$ cat src/rtl/rx_block_lock_pkg.sv
// -----------------------------------------------------------------------------
// rx_block_lock_pkg
// Shared PCS definitions for the 64b/66b receive block-lock logic.
//   blk_lock_state_t : block-lock FSM states (HUNT, LOCKED, SLIP)
//   SYNC_DATA        : sync header of a data block (2'b01)
//   SYNC_CTRL        : sync header of a control block (2'b10)
//   is_valid_hdr()   : 1 when a 2-bit sync header is a legal 64b/66b header
// -----------------------------------------------------------------------------
package rx_block_lock_pkg;

  typedef enum logic [1:0] {
    HUNT   = 2'd0,
    LOCKED = 2'd1,
    SLIP   = 2'd2
  } blk_lock_state_t;

  localparam logic [1:0] SYNC_DATA = 2'b01;
  localparam logic [1:0] SYNC_CTRL = 2'b10;

  // Only the two transitions-carrying patterns are legal; 00/11 mean the
  // gearbox is aligned on the wrong bit.
  function automatic logic is_valid_hdr(input logic [1:0] hdr);
    return (hdr == SYNC_DATA) || (hdr == SYNC_CTRL);
  endfunction

endpackage

$ cat src/rtl/rx_block_lock.sv
// -----------------------------------------------------------------------------
// rx_block_lock
// Receive-side 64b/66b block-lock FSM (32-bit datapath). Watches the sync
// headers coming out of the RX gearbox, declares block lock after LOCK_CNT
// consecutive valid headers, drops lock when INVALID_MAX invalid headers land
// inside one LOCK_CNT-header window, and requests single-bit gearbox slips.
//
// Ports
//   i_clk            in   clock
//   i_reset_n        in   asynchronous active-low reset
//   i_rx_hdr         in   sync header from the gearbox
//   i_rx_hdr_valid   in   i_rx_hdr belongs to the current word
//   i_rx_data_valid  in   gearbox word valid
//   o_block_lock     out  block lock achieved (to decoder i_block_lock)
//   o_slip           out  single-cycle bitslip request to the gearbox
//   o_slip_cnt       out  saturating number of slips since reset (debug)
//   o_state          out  current FSM state (debug)
//
// Handshake: a header is consumed on a rising edge only when
// i_rx_hdr_valid && i_rx_data_valid; there is no back-pressure, the gearbox
// must simply present the header for that one cycle.
// -----------------------------------------------------------------------------
module rx_block_lock
  import rx_block_lock_pkg::*;
#(
  parameter int HDR_WIDTH   = 2,
  parameter int LOCK_CNT    = 64,
  parameter int INVALID_MAX = 16,
  parameter int SLIP_WAIT   = 32
) (
  input  logic                 i_clk,
  input  logic                 i_reset_n,
  input  logic [HDR_WIDTH-1:0] i_rx_hdr,
  input  logic                 i_rx_hdr_valid,
  input  logic                 i_rx_data_valid,
  output logic                 o_block_lock,
  output logic                 o_slip,
  output logic [7:0]           o_slip_cnt,
  output blk_lock_state_t      o_state
);

  localparam int SH_W   = $clog2(LOCK_CNT + 1);
  localparam int INV_W  = $clog2(INVALID_MAX + 1);
  localparam int WAIT_W = $clog2(SLIP_WAIT + 1);

  localparam logic [SH_W-1:0]   SH_FULL   = SH_W'(LOCK_CNT);
  localparam logic [INV_W-1:0]  INV_FULL  = INV_W'(INVALID_MAX);
  localparam logic [WAIT_W-1:0] WAIT_LAST = WAIT_W'(SLIP_WAIT - 1);

  blk_lock_state_t   r_state;
  logic [SH_W-1:0]   r_sh_cnt;
  logic [INV_W-1:0]  r_inv_cnt;
  logic [WAIT_W-1:0] r_wait_cnt;
  logic              r_block_lock;
  logic              r_slip;
  logic [7:0]        r_slip_cnt;

  logic              w_sample;
  logic              w_hdr_ok;
  logic [SH_W-1:0]   w_sh_next;
  logic [INV_W-1:0]  w_inv_next;

  assign w_sample   = i_rx_hdr_valid && i_rx_data_valid;
  assign w_hdr_ok   = is_valid_hdr(i_rx_hdr[1:0]);
  assign w_sh_next  = r_sh_cnt + SH_W'(1);
  assign w_inv_next = r_inv_cnt + {{(INV_W-1){1'b0}}, ~w_hdr_ok};

  always_ff @(posedge i_clk or negedge i_reset_n) begin
    if (!i_reset_n) begin
      r_state      <= HUNT;
      r_sh_cnt     <= '0;
      r_inv_cnt    <= '0;
      r_wait_cnt   <= '0;
      r_block_lock <= 1'b0;
      r_slip       <= 1'b0;
      r_slip_cnt   <= '0;
    end else begin
      r_slip <= 1'b0;
      case (r_state)
        HUNT: begin
          if (w_sample) begin
            if (w_hdr_ok) begin
              if (w_sh_next == SH_FULL) begin
                r_state      <= LOCKED;
                r_block_lock <= 1'b1;
                r_sh_cnt     <= '0;
                r_inv_cnt    <= '0;
              end else begin
                r_sh_cnt <= w_sh_next;
              end
            end else begin
              r_state    <= SLIP;
              r_slip     <= 1'b1;
              r_sh_cnt   <= '0;
              r_inv_cnt  <= '0;
              r_wait_cnt <= '0;
              if (r_slip_cnt != 8'hFF) r_slip_cnt <= r_slip_cnt + 8'd1;
            end
          end
        end

        LOCKED: begin
          if (w_sample) begin
            // Loss of lock is tested first so it wins when the last
            // invalid header is also the last header of the window.
            if (w_inv_next == INV_FULL) begin
              r_state      <= SLIP;
              r_block_lock <= 1'b0;
              r_slip       <= 1'b1;
              r_sh_cnt     <= '0;
              r_inv_cnt    <= '0;
              r_wait_cnt   <= '0;
              if (r_slip_cnt != 8'hFF) r_slip_cnt <= r_slip_cnt + 8'd1;
            end else if (w_sh_next == SH_FULL) begin
              r_sh_cnt  <= '0;
              r_inv_cnt <= '0;
            end else begin
              r_sh_cnt  <= w_sh_next;
              r_inv_cnt <= w_inv_next;
            end
          end
        end

        SLIP: begin
          // Runs on every clock, regardless of data valid, so the gearbox
          // gets a fixed settling time after each slip.
          if (r_wait_cnt == WAIT_LAST) begin
            r_state    <= HUNT;
            r_wait_cnt <= '0;
            r_sh_cnt   <= '0;
            r_inv_cnt  <= '0;
          end else begin
            r_wait_cnt <= r_wait_cnt + WAIT_W'(1);
          end
        end

        default: begin
          r_state      <= HUNT;
          r_block_lock <= 1'b0;
          r_sh_cnt     <= '0;
          r_inv_cnt    <= '0;
          r_wait_cnt   <= '0;
        end
      endcase
    end
  end

  assign o_block_lock = r_block_lock;
  assign o_slip       = r_slip;
  assign o_slip_cnt   = r_slip_cnt;
  assign o_state      = r_state;

endmodule

$ cat config.mk
export PLATFORM = ihp-sg13g2
export DESIGN_NAME = rx_block_lock
export DESIGN_NICKNAME = d
export VERILOG_FILES = /design/src/rtl/rx_block_lock_pkg.sv /design/src/rtl/rx_block_lock.sv
export SDC_FILE = /design/constraint.sdc
export NUM_CORES = 1
export LEC_CHECK = 0
export ABC_AREA = 1
export BUFFER_PORTS_ARGS = -buffer_cell sg13g2_buf_2
export CAP_MARGIN = 20
export CELL_PAD_IN_SITES_DETAIL_PLACEMENT = 1
export CELL_PAD_IN_SITES_GLOBAL_PLACEMENT = 1
export CORE_ASPECT_RATIO = 0.6
export CORE_UTILIZATION = 41
export CTS_CLUSTER_DIAMETER = 200
export DETAILED_ROUTE_END_ITERATION = 10
export PLACE_DENSITY = 0.72
export SYNTH_ARGS = -nofsm -noshare
export SYNTH_HDL_FRONTEND = slang
export SYNTH_SLANG_ARGS = --single-unit
$ cat constraint.sdc
create_clock -name i_clk -period 1.8 [get_ports i_clk]
set_clock_uncertainty 0.15 [all_clocks]
set_input_delay 0.45 -clock i_clk [delete_from_list [all_inputs] [get_ports i_clk]]
set_output_delay 0.45 -clock i_clk [all_outputs]
set_load 0.02 [all_outputs]
$ cat ihp-sg13g2_excerpts/config.mk
# Some lines of ihp-sg13g2/config.mk
# The design's config.mk overrides what is set with ?=.
export DONT_USE_CELLS += \
sg13g2_lgcp_1 \
sg13g2_sighold \
sg13g2_slgcp_1 \
sg13g2_dfrbp_2
export MIN_ROUTING_LAYER    ?= Metal2
export MAX_ROUTING_LAYER    ?= Metal5
$ cat ihp-sg13g2_excerpts/tech.lef
# Some lines of ihp-sg13g2/lef/sg13g2_tech.lef
LAYER Metal2
  TYPE ROUTING ;
  DIRECTION VERTICAL ;
  PITCH 0.48 ;
  WIDTH 0.20 ;
END Metal2
LAYER Metal3
  TYPE ROUTING ;
  DIRECTION HORIZONTAL ;
  PITCH 0.42 ;
  WIDTH 0.20 ;
END Metal3
LAYER Metal4
  TYPE ROUTING ;
  DIRECTION VERTICAL ;
  PITCH 0.48 ;
  WIDTH 0.20 ;
END Metal4
LAYER Metal5
  TYPE ROUTING ;
  DIRECTION HORIZONTAL ;
  PITCH 0.42 ;
  WIDTH 0.20 ;
END Metal5
# Some lines of ihp-sg13g2/lef/sg13g2_stdcell.lef
SITE CoreSite
  CLASS CORE ;
  SIZE 0.48 BY 3.78 ;
END CoreSite
$ cat ihp-sg13g2_excerpts/setRC.tcl
# Some lines of ihp-sg13g2/setRC.tcl
# Resistance in kohm and capacitance in pF, per um of wire. Final timing uses extracted values instead.
set_layer_rc -layer Metal2 -resistance 2.53519E-03 -capacitance 1.69121E-04
set_layer_rc -layer Metal3 -resistance 1.54329E-03 -capacitance 1.82832E-04
set_layer_rc -layer Metal4 -resistance 6.31424E-04 -capacitance 1.66454E-04
set_layer_rc -layer Metal5 -resistance 6.84051E-04 -capacitance 8.57431E-05
set_wire_rc -signal -resistance 2.07259E-03 -capacitance 1.73072E-04
set_wire_rc -clock -resistance 2.48603E-03 -capacitance 1.44812E-04
$ cat ihp-sg13g2_excerpts/cells.lib
/* Parts of the Liberty data used for synthesis and timing (excerpt, values as in the source).
   Cells: for some kinds of gate, the type with the most total area after synthesis. It also covers
   part of the worst setup path after layout. Delay tables are given for some arcs of that path, cut
   to the rows and columns near its slews and loads. Further tables are examples, with their first
   few index points only. Everything else is left out. */
/* ihp-sg13g2/lib/sg13g2_stdcell_typ_1p20V_25C.lib */
library (sg13g2_stdcell_typ_1p20V_25C) {
  delay_model : table_lookup;
  capacitive_load_unit (1,pf);
  leakage_power_unit : "1pW";
  time_unit : "1ns";
  voltage_unit : "1V";
  input_threshold_pct_fall : 50;
  input_threshold_pct_rise : 50;
  nom_temperature : 25;
  nom_voltage : 1.2;
  output_threshold_pct_fall : 50;
  output_threshold_pct_rise : 50;
  slew_lower_threshold_pct_fall : 20;
  slew_lower_threshold_pct_rise : 20;
  slew_upper_threshold_pct_fall : 80;
  slew_upper_threshold_pct_rise : 80;
  operating_conditions (sg13g2_stdcell_typ_1p20V_25C) {
    process : 1;
    temperature : 25;
    voltage : 1.2;
  }
  lu_table_template (TIMING_DELAY_7x7ds1) {
    variable_1 : input_net_transition;
    variable_2 : total_output_net_capacitance;
  }
  power_lut_template (passive_POWER_7x1ds1) {
    variable_1 : input_transition_time;
  }
  cell (sg13g2_buf_2) {
    area : 9.072;
    pin (X) {
      direction : "output";
      function : "A";
      timing () {
        related_pin : "A";
        timing_sense : positive_unate;
        timing_type : combinational;
        cell_fall (TIMING_DELAY_7x7ds1) {
          index_1 ("0.0186, 0.0966");
          index_2 ("0.001, 0.0468, 0.078");
          values ( \
            "0.0610477, 0.122568, 0.157706", \
            "0.0973287, 0.160149, 0.195372" \
          );
        }
      }
    }
    pin (A) {
      direction : "input";
      capacitance : 0.00261926;
      rise_capacitance : 0.002663;
      fall_capacitance : 0.00257552;
    }
  }
  cell (sg13g2_dfrbpq_1) {
    area : 48.9888;
    cell_leakage_power : 510.516;
    pin (Q) {
      direction : "output";
      function : "IQ";
    }
    pin (CLK) {
      direction : "input";
      capacitance : 0.00276968;
      rise_capacitance : 0.00296935;
      fall_capacitance : 0.00253673;
      internal_power () {
        rise_power (passive_POWER_7x1ds1) {
          index_1 ("0.0186, 0.0966, 0.174");
          values ( \
            "0.0110468, 0.0106605, 0.0106869" \
          );
        }
      }
    }
    pin (D) {
      direction : "input";
      capacitance : 0.00141962;
      rise_capacitance : 0.00140953;
      fall_capacitance : 0.00142972;
    }
    pin (RESET_B) {
      direction : "input";
      capacitance : 0.00508666;
      rise_capacitance : 0.00509659;
      fall_capacitance : 0.00507838;
    }
    ff (IQ,IQN) {
      clear : "RESET_B'";
      clocked_on : "CLK";
      next_state : "D";
    }
  }
  cell (sg13g2_nand2_1) {
    area : 7.2576;
    cell_leakage_power : 81.2456;
    pin (Y) {
      direction : "output";
      function : "!(A*B)";
      timing () {
        related_pin : "A";
        timing_sense : negative_unate;
        timing_type : combinational;
        cell_rise (TIMING_DELAY_7x7ds1) {
          index_1 ("0.0186, 0.0966, 0.174");
          index_2 ("0.001, 0.0234");
          values ( \
            "0.022718, 0.0868603", \
            "0.0437056, 0.129513", \
            "0.0541793, 0.163308" \
          );
        }
      }
      timing () {
        related_pin : "B";
        timing_sense : negative_unate;
        timing_type : combinational;
        cell_rise (TIMING_DELAY_7x7ds1) {
          index_1 ("0.0186, 0.0966, 0.174");
          index_2 ("0.001, 0.0234, 0.039");
          values ( \
            "0.0264791, 0.090237, 0.133536", \
            "0.0522366, 0.133473, 0.178013", \
            "0.0659379, 0.1681, 0.217453" \
          );
        }
      }
    }
    pin (A) {
      direction : "input";
      capacitance : 0.00288593;
      rise_capacitance : 0.00292764;
      fall_capacitance : 0.00284422;
    }
    pin (B) {
      direction : "input";
      capacitance : 0.00297812;
      rise_capacitance : 0.00309603;
      fall_capacitance : 0.0028602;
    }
  }
  cell (sg13g2_nand2_2) {
    area : 10.8864;
    pin (Y) {
      direction : "output";
      function : "!(A*B)";
      timing () {
        related_pin : "A";
        timing_sense : negative_unate;
        timing_type : combinational;
        cell_fall (TIMING_DELAY_7x7ds1) {
          index_1 ("0.0186, 0.0966");
          index_2 ("0.001, 0.0468");
          values ( \
            "0.027759, 0.128487", \
            "0.0486642, 0.169885" \
          );
        }
      }
    }
    pin (A) {
      direction : "input";
      capacitance : 0.00559162;
      rise_capacitance : 0.00568422;
      fall_capacitance : 0.00549903;
    }
    pin (B) {
      direction : "input";
      capacitance : 0.00571313;
      rise_capacitance : 0.00595231;
      fall_capacitance : 0.00547395;
    }
  }
  cell (sg13g2_nand2b_1) {
    area : 9.072;
    pin (Y) {
      direction : "output";
      function : "!(!A_N*B)";
      timing () {
        related_pin : "B";
        timing_sense : negative_unate;
        timing_type : combinational;
        cell_rise (TIMING_DELAY_7x7ds1) {
          index_1 ("0.0186, 0.0966, 0.174, 0.3294");
          index_2 ("0.001, 0.0234");
          values ( \
            "0.0261567, 0.0904872", \
            "0.0523392, 0.133828", \
            "0.0661732, 0.168479", \
            "0.0846568, 0.222798" \
          );
        }
      }
    }
    pin (A_N) {
      direction : "input";
      capacitance : 0.00224218;
      rise_capacitance : 0.0022721;
      fall_capacitance : 0.00221226;
    }
    pin (B) {
      direction : "input";
      capacitance : 0.00302537;
      rise_capacitance : 0.00314371;
      fall_capacitance : 0.00290704;
    }
  }
  cell (sg13g2_nor2_1) {
    area : 7.2576;
    cell_leakage_power : 82.9235;
    pin (Y) {
      direction : "output";
      function : "!(A+B)";
      timing () {
        related_pin : "B";
        timing_sense : negative_unate;
        timing_type : combinational;
        cell_fall (TIMING_DELAY_7x7ds1) {
          index_1 ("0.0186, 0.0966");
          index_2 ("0.001, 0.0234");
          values ( \
            "0.0219387, 0.0737406", \
            "0.0431965, 0.119781" \
          );
        }
      }
    }
    pin (A) {
      direction : "input";
      capacitance : 0.00304068;
      rise_capacitance : 0.00301218;
      fall_capacitance : 0.00306918;
    }
    pin (B) {
      direction : "input";
      capacitance : 0.00291906;
      rise_capacitance : 0.00299277;
      fall_capacitance : 0.00284534;
    }
  }
  cell (sg13g2_o21ai_1) {
    area : 9.072;
    cell_leakage_power : 126.64;
    pin (Y) {
      direction : "output";
      function : "!((A1+A2)*B1)";
    }
    pin (A1) {
      direction : "input";
      capacitance : 0.00337155;
      rise_capacitance : 0.00346418;
      fall_capacitance : 0.00327892;
    }
    pin (A2) {
      direction : "input";
      capacitance : 0.0033406;
      rise_capacitance : 0.00352754;
      fall_capacitance : 0.00315366;
    }
    pin (B1) {
      direction : "input";
      capacitance : 0.00320963;
      rise_capacitance : 0.00329962;
      fall_capacitance : 0.00311964;
    }
  }
  cell (sg13g2_xnor2_1) {
    area : 14.5152;
    cell_leakage_power : 194.767;
    pin (Y) {
      direction : "output";
      function : "!(A^B)";
      timing () {
        related_pin : "A";
        timing_sense : non_unate;
        timing_type : combinational;
        cell_rise (TIMING_DELAY_7x7ds1) {
          index_1 ("0.0186, 0.0966");
          index_2 ("0.001, 0.0234, 0.039");
          values ( \
            "0.0543961, 0.186415, 0.276347", \
            "0.0819378, 0.218583, 0.308879" \
          );
        }
      }
    }
    pin (A) {
      direction : "input";
      capacitance : 0.00562179;
      rise_capacitance : 0.00565498;
      fall_capacitance : 0.0055886;
    }
    pin (B) {
      direction : "input";
      capacitance : 0.00508831;
      rise_capacitance : 0.00510961;
      fall_capacitance : 0.00506701;
    }
  }
}
Word-level counts from Yosys, hierarchy flattened
Cells that the tools add are included.

Add/subtract/negate cells: 4. $mul: 0. Divide/modulo/power cells: 0. $lt $le $gt $ge: 0. Eq/ne operators: 16. Shift operators: 0. Mux-type cells: 45. Bitwise operators: 2. Reductions and logical operators: 10.

Operators by type and width (count): $mux W7 (6); $mux W8 (5); $mux W5 (7); $mux W6 (5); $pmux W7 S3 (1); $pmux W6 S3 (1); $pmux W8 S2 (1); $pmux W5 S3 (1); $ne A2 B2 Y1 const B (7); $mux W2 (6); $reduce_and A5 Y1 (2); $mux W1 (9); $add A8 B1 Y8 const B (1); $ne A8 B8 Y1 const B (1); $reduce_and A4 Y1 (2); $add A7 B1 Y7 const B (1); $eq A7 B7 Y1 const B (1); $add A6 B1 Y6 const B (1); $eq A6 B5 Y1 const B (1); $pmux W2 S3 (1); $reduce_and A6 Y1 (1); $add A5 B1 Y5 (1); $eq A5 B5 Y1 const B (1); $eq A2 B1 Y1 const B (2); other kinds (10) (12).

Flip-flop bits (word level): 30. Bits in latches: 0. Bits in writable memories: 0. Bits in read-only memories: 0. Input bits: 6. Output and inout bits: 12. Logic and storage cells: 84. Memories: 0.

Longest topological paths before layout
Depth in word-level cells: 8. Mapped depth: 13. Mapped depth without buffers: 13.

Worst setup path before layout
Ideal clock, no wire load.

Path kind: input-to-reg. Start: input port i_rx_hdr[0]. End: register r_wait_cnt[0]. Setup time: 0.120 ns. Arrival time: 1.492 ns. Data required time: 1.530 ns. Path slack: 0.038 ns. Cell stages on the path: 10. Path buffers: 1. Cells stage by stage: xnor2_1 nand4_1 xnor2_1 nor2_1 nand2_2 nand2_2 buf_8 nand3_1 nand2_1 nand2_1.

Cells in the longest elaborated chain, start to end: 7. Elaborated cells on any way between the ends: 9. Those cells by class: add/sub: 1; eq/ne: 5; bitwise: 1; reduce/logical: 2.

RTL lines: from (decl) (RTL line rx_block_lock.sv:33) `input logic [HDR_WIDTH-1:0] i_rx_hdr,`; $eq A2 B1 Y1 or $eq A2 B2 Y1 (tied branches) (RTL line rx_block_lock_pkg.sv:23) `return (hdr == SYNC_DATA) || (hdr == SYNC_CTRL);`; $logic_or A1 B1 Y1 (*) (RTL line rx_block_lock_pkg.sv:23); $not A1 Y1 (RTL line rx_block_lock.sv:66) `assign w_inv_next = r_inv_cnt + {{(INV_W-1){1'b0}}, ~w_hdr_ok};`; $add A5 B1 Y5 (RTL line rx_block_lock.sv:66); $eq A5 B5 Y1 (RTL line rx_block_lock.sv:106) `if (w_inv_next == INV_FULL) begin`; $ne A2 B2 Y1 (no source line); $reduce_and A4 Y1 (no source line) (*); to (signal assigned) (RTL line rx_block_lock.sv:133) `r_wait_cnt <= r_wait_cnt + WAIT_W'(1);`; to (decl) (RTL line rx_block_lock.sv:53) `logic [WAIT_W-1:0] r_wait_cnt;`.

Every way passes the cells marked *; elsewhere a longest branch is shown, timed or not. A chain may end at the register's enable or synchronous reset.

Final worst setup path
Start: input port i_rx_hdr[0]. End: register r_sh_cnt[6].

Cells in the longest elaborated chain, start to end: 8. Elaborated cells on any way between the ends: 11. Those cells by class: add/sub: 1; eq/ne: 3; mux: 5; bitwise: 1; reduce/logical: 1.

RTL lines: $eq A2 B1 Y1 or $eq A2 B2 Y1 (tied branches) (RTL line rx_block_lock_pkg.sv:23); $logic_or A1 B1 Y1 (*) (RTL line rx_block_lock_pkg.sv:23); $not A1 Y1 (RTL line rx_block_lock.sv:66); $add A5 B1 Y5 (RTL line rx_block_lock.sv:66); $eq A5 B5 Y1 (RTL line rx_block_lock.sv:106); $mux W7 (RTL line rx_block_lock.sv:106); $mux W7 (RTL line rx_block_lock.sv:103) `if (w_sample) begin`; $pmux W7 S3 (*) (RTL line rx_block_lock.sv:79) `case (r_state)`; to (signal assigned) (RTL line rx_block_lock.sv:89) `r_sh_cnt <= w_sh_next;`; to (signal assigned) (RTL line rx_block_lock.sv:118) `r_sh_cnt <= w_sh_next;`; to (decl) (RTL line rx_block_lock.sv:51) `logic [SH_W-1:0] r_sh_cnt;`.

Every way passes the cells marked *; elsewhere a longest branch is shown, timed or not. The select of a mux whose other input is x is not followed.

Use of the excerpt's cells after synthesis
Instances and area: dfrbpq_1 (count 30, area of all instances 1469.7 um2); nand2_1 (count 54, area of all instances 391.9 um2); xnor2_1 (count 9, area of all instances 130.6 um2); nor2_1 (count 16, area of all instances 116.1 um2); o21ai_1 (count 12, area of all instances 108.9 um2); nand2b_1 (count 3, area of all instances 27.2 um2); nand2_2 (count 2, area of all instances 21.8 um2); other types (15) (count 66, area of all instances 611.5 um2); total (count 192, area of all instances 2877.6 um2).

Slew, load and delay along the final worst setup path
With extracted wires. A load is pins plus wire; the timer also models wire resistance, so a delay can differ from the table's value at that load.

Path kind: input-to-reg. Input arrival: 0.4500 ns.

Arcs: buf_2 (timing arc A -> X, edges fall -> fall, input wire delay 0.0001 ns, input transition 0.0001 ns, fanout 1, load capacitance 0.0064 pF, cell delay 0.0597 ns, output arrival 0.5097 ns); xnor2_1 (timing arc A -> Y, edges fall -> rise, input wire delay 0.0001 ns, input transition 0.0225 ns, fanout 2, load capacitance 0.0077 pF, cell delay 0.0951 ns, output arrival 0.6049 ns); buf_2 (timing arc A -> X, edges rise -> rise, input wire delay 0.0000 ns, input transition 0.0902 ns, fanout 5, load capacitance 0.0236 pF, cell delay 0.1253 ns, output arrival 0.7303 ns); nand3_1 (timing arc A -> Y, edges rise -> fall, input wire delay 0.0002 ns, input transition 0.0592 ns, fanout 3, load capacitance 0.0120 pF, cell delay 0.1273 ns, output arrival 0.8578 ns); nand2b_1 (timing arc B -> Y, edges fall -> rise, input wire delay 0.0001 ns, input transition 0.1236 ns, fanout 1, load capacitance 0.0039 pF, cell delay 0.0686 ns, output arrival 0.9265 ns); nand2_1 (timing arc A -> Y, edges rise -> fall, input wire delay 0.0000 ns, input transition 0.0500 ns, fanout 2, load capacitance 0.0088 pF, cell delay 0.0745 ns, output arrival 1.0010 ns); nand2_1 (timing arc B -> Y, edges fall -> rise, input wire delay 0.0000 ns, input transition 0.0641 ns, fanout 2, load capacitance 0.0103 pF, cell delay 0.0722 ns, output arrival 1.0732 ns); nor2_1 (timing arc B -> Y, edges rise -> fall, input wire delay 0.0002 ns, input transition 0.0604 ns, fanout 1, load capacitance 0.0062 pF, cell delay 0.0484 ns, output arrival 1.1218 ns); nand2_2 (timing arc A -> Y, edges fall -> rise, input wire delay 0.0000 ns, input transition 0.0433 ns, fanout 2, load capacitance 0.0111 pF, cell delay 0.0426 ns, output arrival 1.1644 ns); nand2_2 (timing arc A -> Y, edges rise -> fall, input wire delay 0.0001 ns, input transition 0.0502 ns, fanout 5, load capacitance 0.0316 pF, cell delay 0.1087 ns, output arrival 1.2732 ns); nand2_1 (timing arc A -> Y, edges fall -> rise, input wire delay 0.0006 ns, input transition 0.1176 ns, fanout 2, load capacitance 0.0101 pF, cell delay 0.0840 ns, output arrival 1.3578 ns); buf_1 (timing arc A -> X, edges rise -> rise, input wire delay 0.0001 ns, input transition 0.0666 ns, fanout 3, load capacitance 0.0153 pF, cell delay 0.1123 ns, output arrival 1.4702 ns); nand3_1 (timing arc A -> Y, edges rise -> fall, input wire delay 0.0002 ns, input transition 0.0709 ns, fanout 1, load capacitance 0.0077 pF, cell delay 0.1040 ns, output arrival 1.5744 ns); nand2_1 (timing arc A -> Y, edges fall -> rise, input wire delay 0.0001 ns, input transition 0.0915 ns, fanout 1, load capacitance 0.0035 pF, cell delay 0.0518 ns, output arrival 1.6263 ns).

Arrival time: 1.6263 ns. Data required time: 1.7533 ns. Path slack: 0.1270 ns.

==> results.toml <==
[outcome]
status = "finished clean"

[synthesis]
yosys.area_share.simple_pct = 29.8
synth_comb_area_leader = "simple AND/OR/NAND/NOR gates"
syn_nets = 198
synth_top_cell_area_share_pct = 51.1
yosys.area.top_type = "dfrbpq_1"
netlist_top_cells_area = "dfrbpq_1 (51%), nand2_1 (14%), xnor2_1 (4.5%)"
syn_area_per_cell_um2 = 15.0
syn_area_um2 = 2880
ys_seq_area_share_pct = 51.1
synth_compound_area_share_pct = 7.12
syn-instance-count = 192
synthXorXnorAreaFrac_pct = 7.06
synth_cell_types = 22
ys_ff_latch = 30
ys_warn_count = 1
synthMuxAreaShare_pct = 0

[route]
route.metal4.wl_um = 80
routed_wl_um = 5620
postRouteAntennaNets = 0
wl_per_cell_um = 23.6
highest-signal-layer = "Metal4"
wl_metal2_um = 3150
first_iter_violations = 89
vias = 1381
dr.pass1.iters = 4
dr_wl_metal3_um = 2390
remaining_drc_errors = 0
post_drt_via_cell_ratio = 5.80

[setup_path]
path_common_cell = "nand2_1"
crit_fanout = 5
crit_chain = "buf_2 > xnor2_1 > buf_2 > nand3_1 > nand2b_1 > nand2_1 > nand2_1 > nor2_1 > nand2_2 > nand2_2 > nand2_1 > buf_1 > nand3_1 > nand2_1"
arrival_ns = 1.63
startpoint_type = "input port"
cp.required_ns = 1.75
critical_path_class = "in2reg"
worstSetupEndpointType = "register"
cpPeakStageDelay_ns = 0.13
slowest_stage = "buf_2"

[timing]
finalCriticalPeriod_ns = 1.67
fin_crit_sh_pct = 92.9
slew_violations = 0
rsz0062_at_grt = "false"
relSlewSlack_pct = 90.5
hold-worst-slack_ns = 0.140
final-setup-viol-count = 0
worst_pin_slew_ns = 0.237
fin_ws_ns = 0.127
hold_viol_final = 0
clock.fmax_ghz = 0.598
drv_fanout = 0
tns_ns = 0

[cts]
cts_tree = "done"
clk_root_buffer_cell = "buf_4"
clk_latency_ns = 0.23
clk_pin_slew_ns = 0.04
cts.sinks = 30
cts_hold_buf = 0
htreeDepth = 3
cts_inserted_buffers = 9
cts_buffer_depth = 2

[cells_and_area]
nets = 244
area_growth_pct = 15.4
final_cell_count_no_fill = 238
multiInputGateArea_um2 = 1270
n_fill_cell = 471
final_util_pct = 51.1
antenna_cells = 0
drive_gt1_share_pct = 16.4
seq_area_um2 = 1470
postLayoutCellArea_um2 = 3320

[floorplanning]
io_pins = 18
die_h_um = 99.9
nWellTaps = 0
start_util_pct = 44.3
std_cell_rows = 16
coreArea_um2 = 6500
die_area_um2 = 14300
die_w_um = 143

[global_routing]
antenna_found_initial = 0
grt_pass1_wl_um = 9530
grt_pass1_vias = 1500
gr-total-overflow = 0
grt_max_degree = 9
grt_usage_pct = 6.13

[pwr]
ir_drop_v = 0.00641
p_per_area_nw_per_um2 = 672
power_leakage_nw = 187
total_power_mw = 2.23

[place]
placed_area_um2 = 3170
dpl.hpwl_um = 4310
dp_slack_ns = -0.0639
post-place-cells = 227
io_buffers = 17
gp_congestion = 0.449

[hold_path]
hp-class = "reg2reg"

[flow_run]
drv_cap = 0
[layout make-up]
class | count | area share [%]
sequential | 30 | 44.2
inverter | 19 | 3.17
timing repair buffer | 37 | 10.0
multi-input combinational | 141 | 38.3
clock inverter | 2 | 0.328
clock buffer | 9 | 3.93
[worst max-delay path, delay by kind of cell]
kind | cells | cell delay (ns)
buffers and inverters | 3 | 0.30
AND/OR/NAND/NOR | 10 | 0.77
XOR/XNOR | 1 | 0.10
[placed cells by master (no fill, tap or decap), drive strengths merged]
cell type and n:
nor2b 9, and2 1, inv 21, xnor2 9, buf 46, nor2 17, o21ai 12, nand2 56
nand2b 4, nand4 9, nand3 8, dfrbpq 30, nor3 1, xor2 5, a21oi 9, a221oi 1
[flip-flops by register name, summed over array words and instances (netlist names)]
signal,count
r_wait_cnt,6
r_inv_cnt,5
o_block_lock,1
o_state,2
o_slip,1
r_sh_cnt,7
o_slip_cnt,8
[power by group]
group	internal (mW)	total, mW	switching (mW)
Combinational	0.248	0.602	0.354
Clock	0.186	0.351	0.165
Sequential	1.18	1.28	0.103
[layer usage]
metal	up-vias	track usage [%]
Metal4	0	0
Metal1	736	-
Metal5	-	0
Metal3	14	9.14
Metal2	631	16.3
[worst paths after layout]
| kind | from | slack (ns) | to | cells after the start |
|---|---|---|---|---|
| setup / recovery | i_rx_hdr[0] | 0.13 | r_sh_cnt[6] | 14 |
| hold / removal | r_wait_cnt[2] | 0.14 | r_wait_cnt[2] | 2 |
| setup reg to reg | r_wait_cnt[0] | 0.24 | r_sh_cnt[4] | 10 |
| hold reg to reg | r_wait_cnt[2] | 0.14 | r_wait_cnt[2] | 2 |
| max in group asynchronous | i_reset_n | 0.86 | o_slip_cnt[2] | 2 |
| min in group asynchronous | i_reset_n | 0.33 | r_sh_cnt[2] | 1 |
[synth_stat cells]
master    count
nor2_2        1
inv_1        18
xor2_1        5
a21oi_1       9
and2_1        1
a221oi_1      1
nand2_1      54
nand2b_1      3
nand4_1       9
nor2b_2       1
inv_2         1
nand3_1       8
xnor2_1       9
buf_8         1
nand2_2       2
nand2b_2      1
buf_4         1
nor2b_1       8
nor3_1        1
dfrbpq_1     30
o21ai_1      12
nor2_1       16
[logic make-up after synthesis]
| family | after synthesis |
|---|---|
| AND/OR/NAND/NOR | 105 |
| flip-flops | 30 |
| AO/OA/AOI/OAI | 22 |
| XOR/XNOR | 14 |
| buffers and inverters | 21 |
[what timing repair did]
item / in CTS / in global routing
endpoints found under the hold margin: 0 / 0
setup endpoints to repair: 0 / 4
gates resized for setup: 0 / 2
setup buffers: 0 / 0
(Power assumes the default switching activity.)
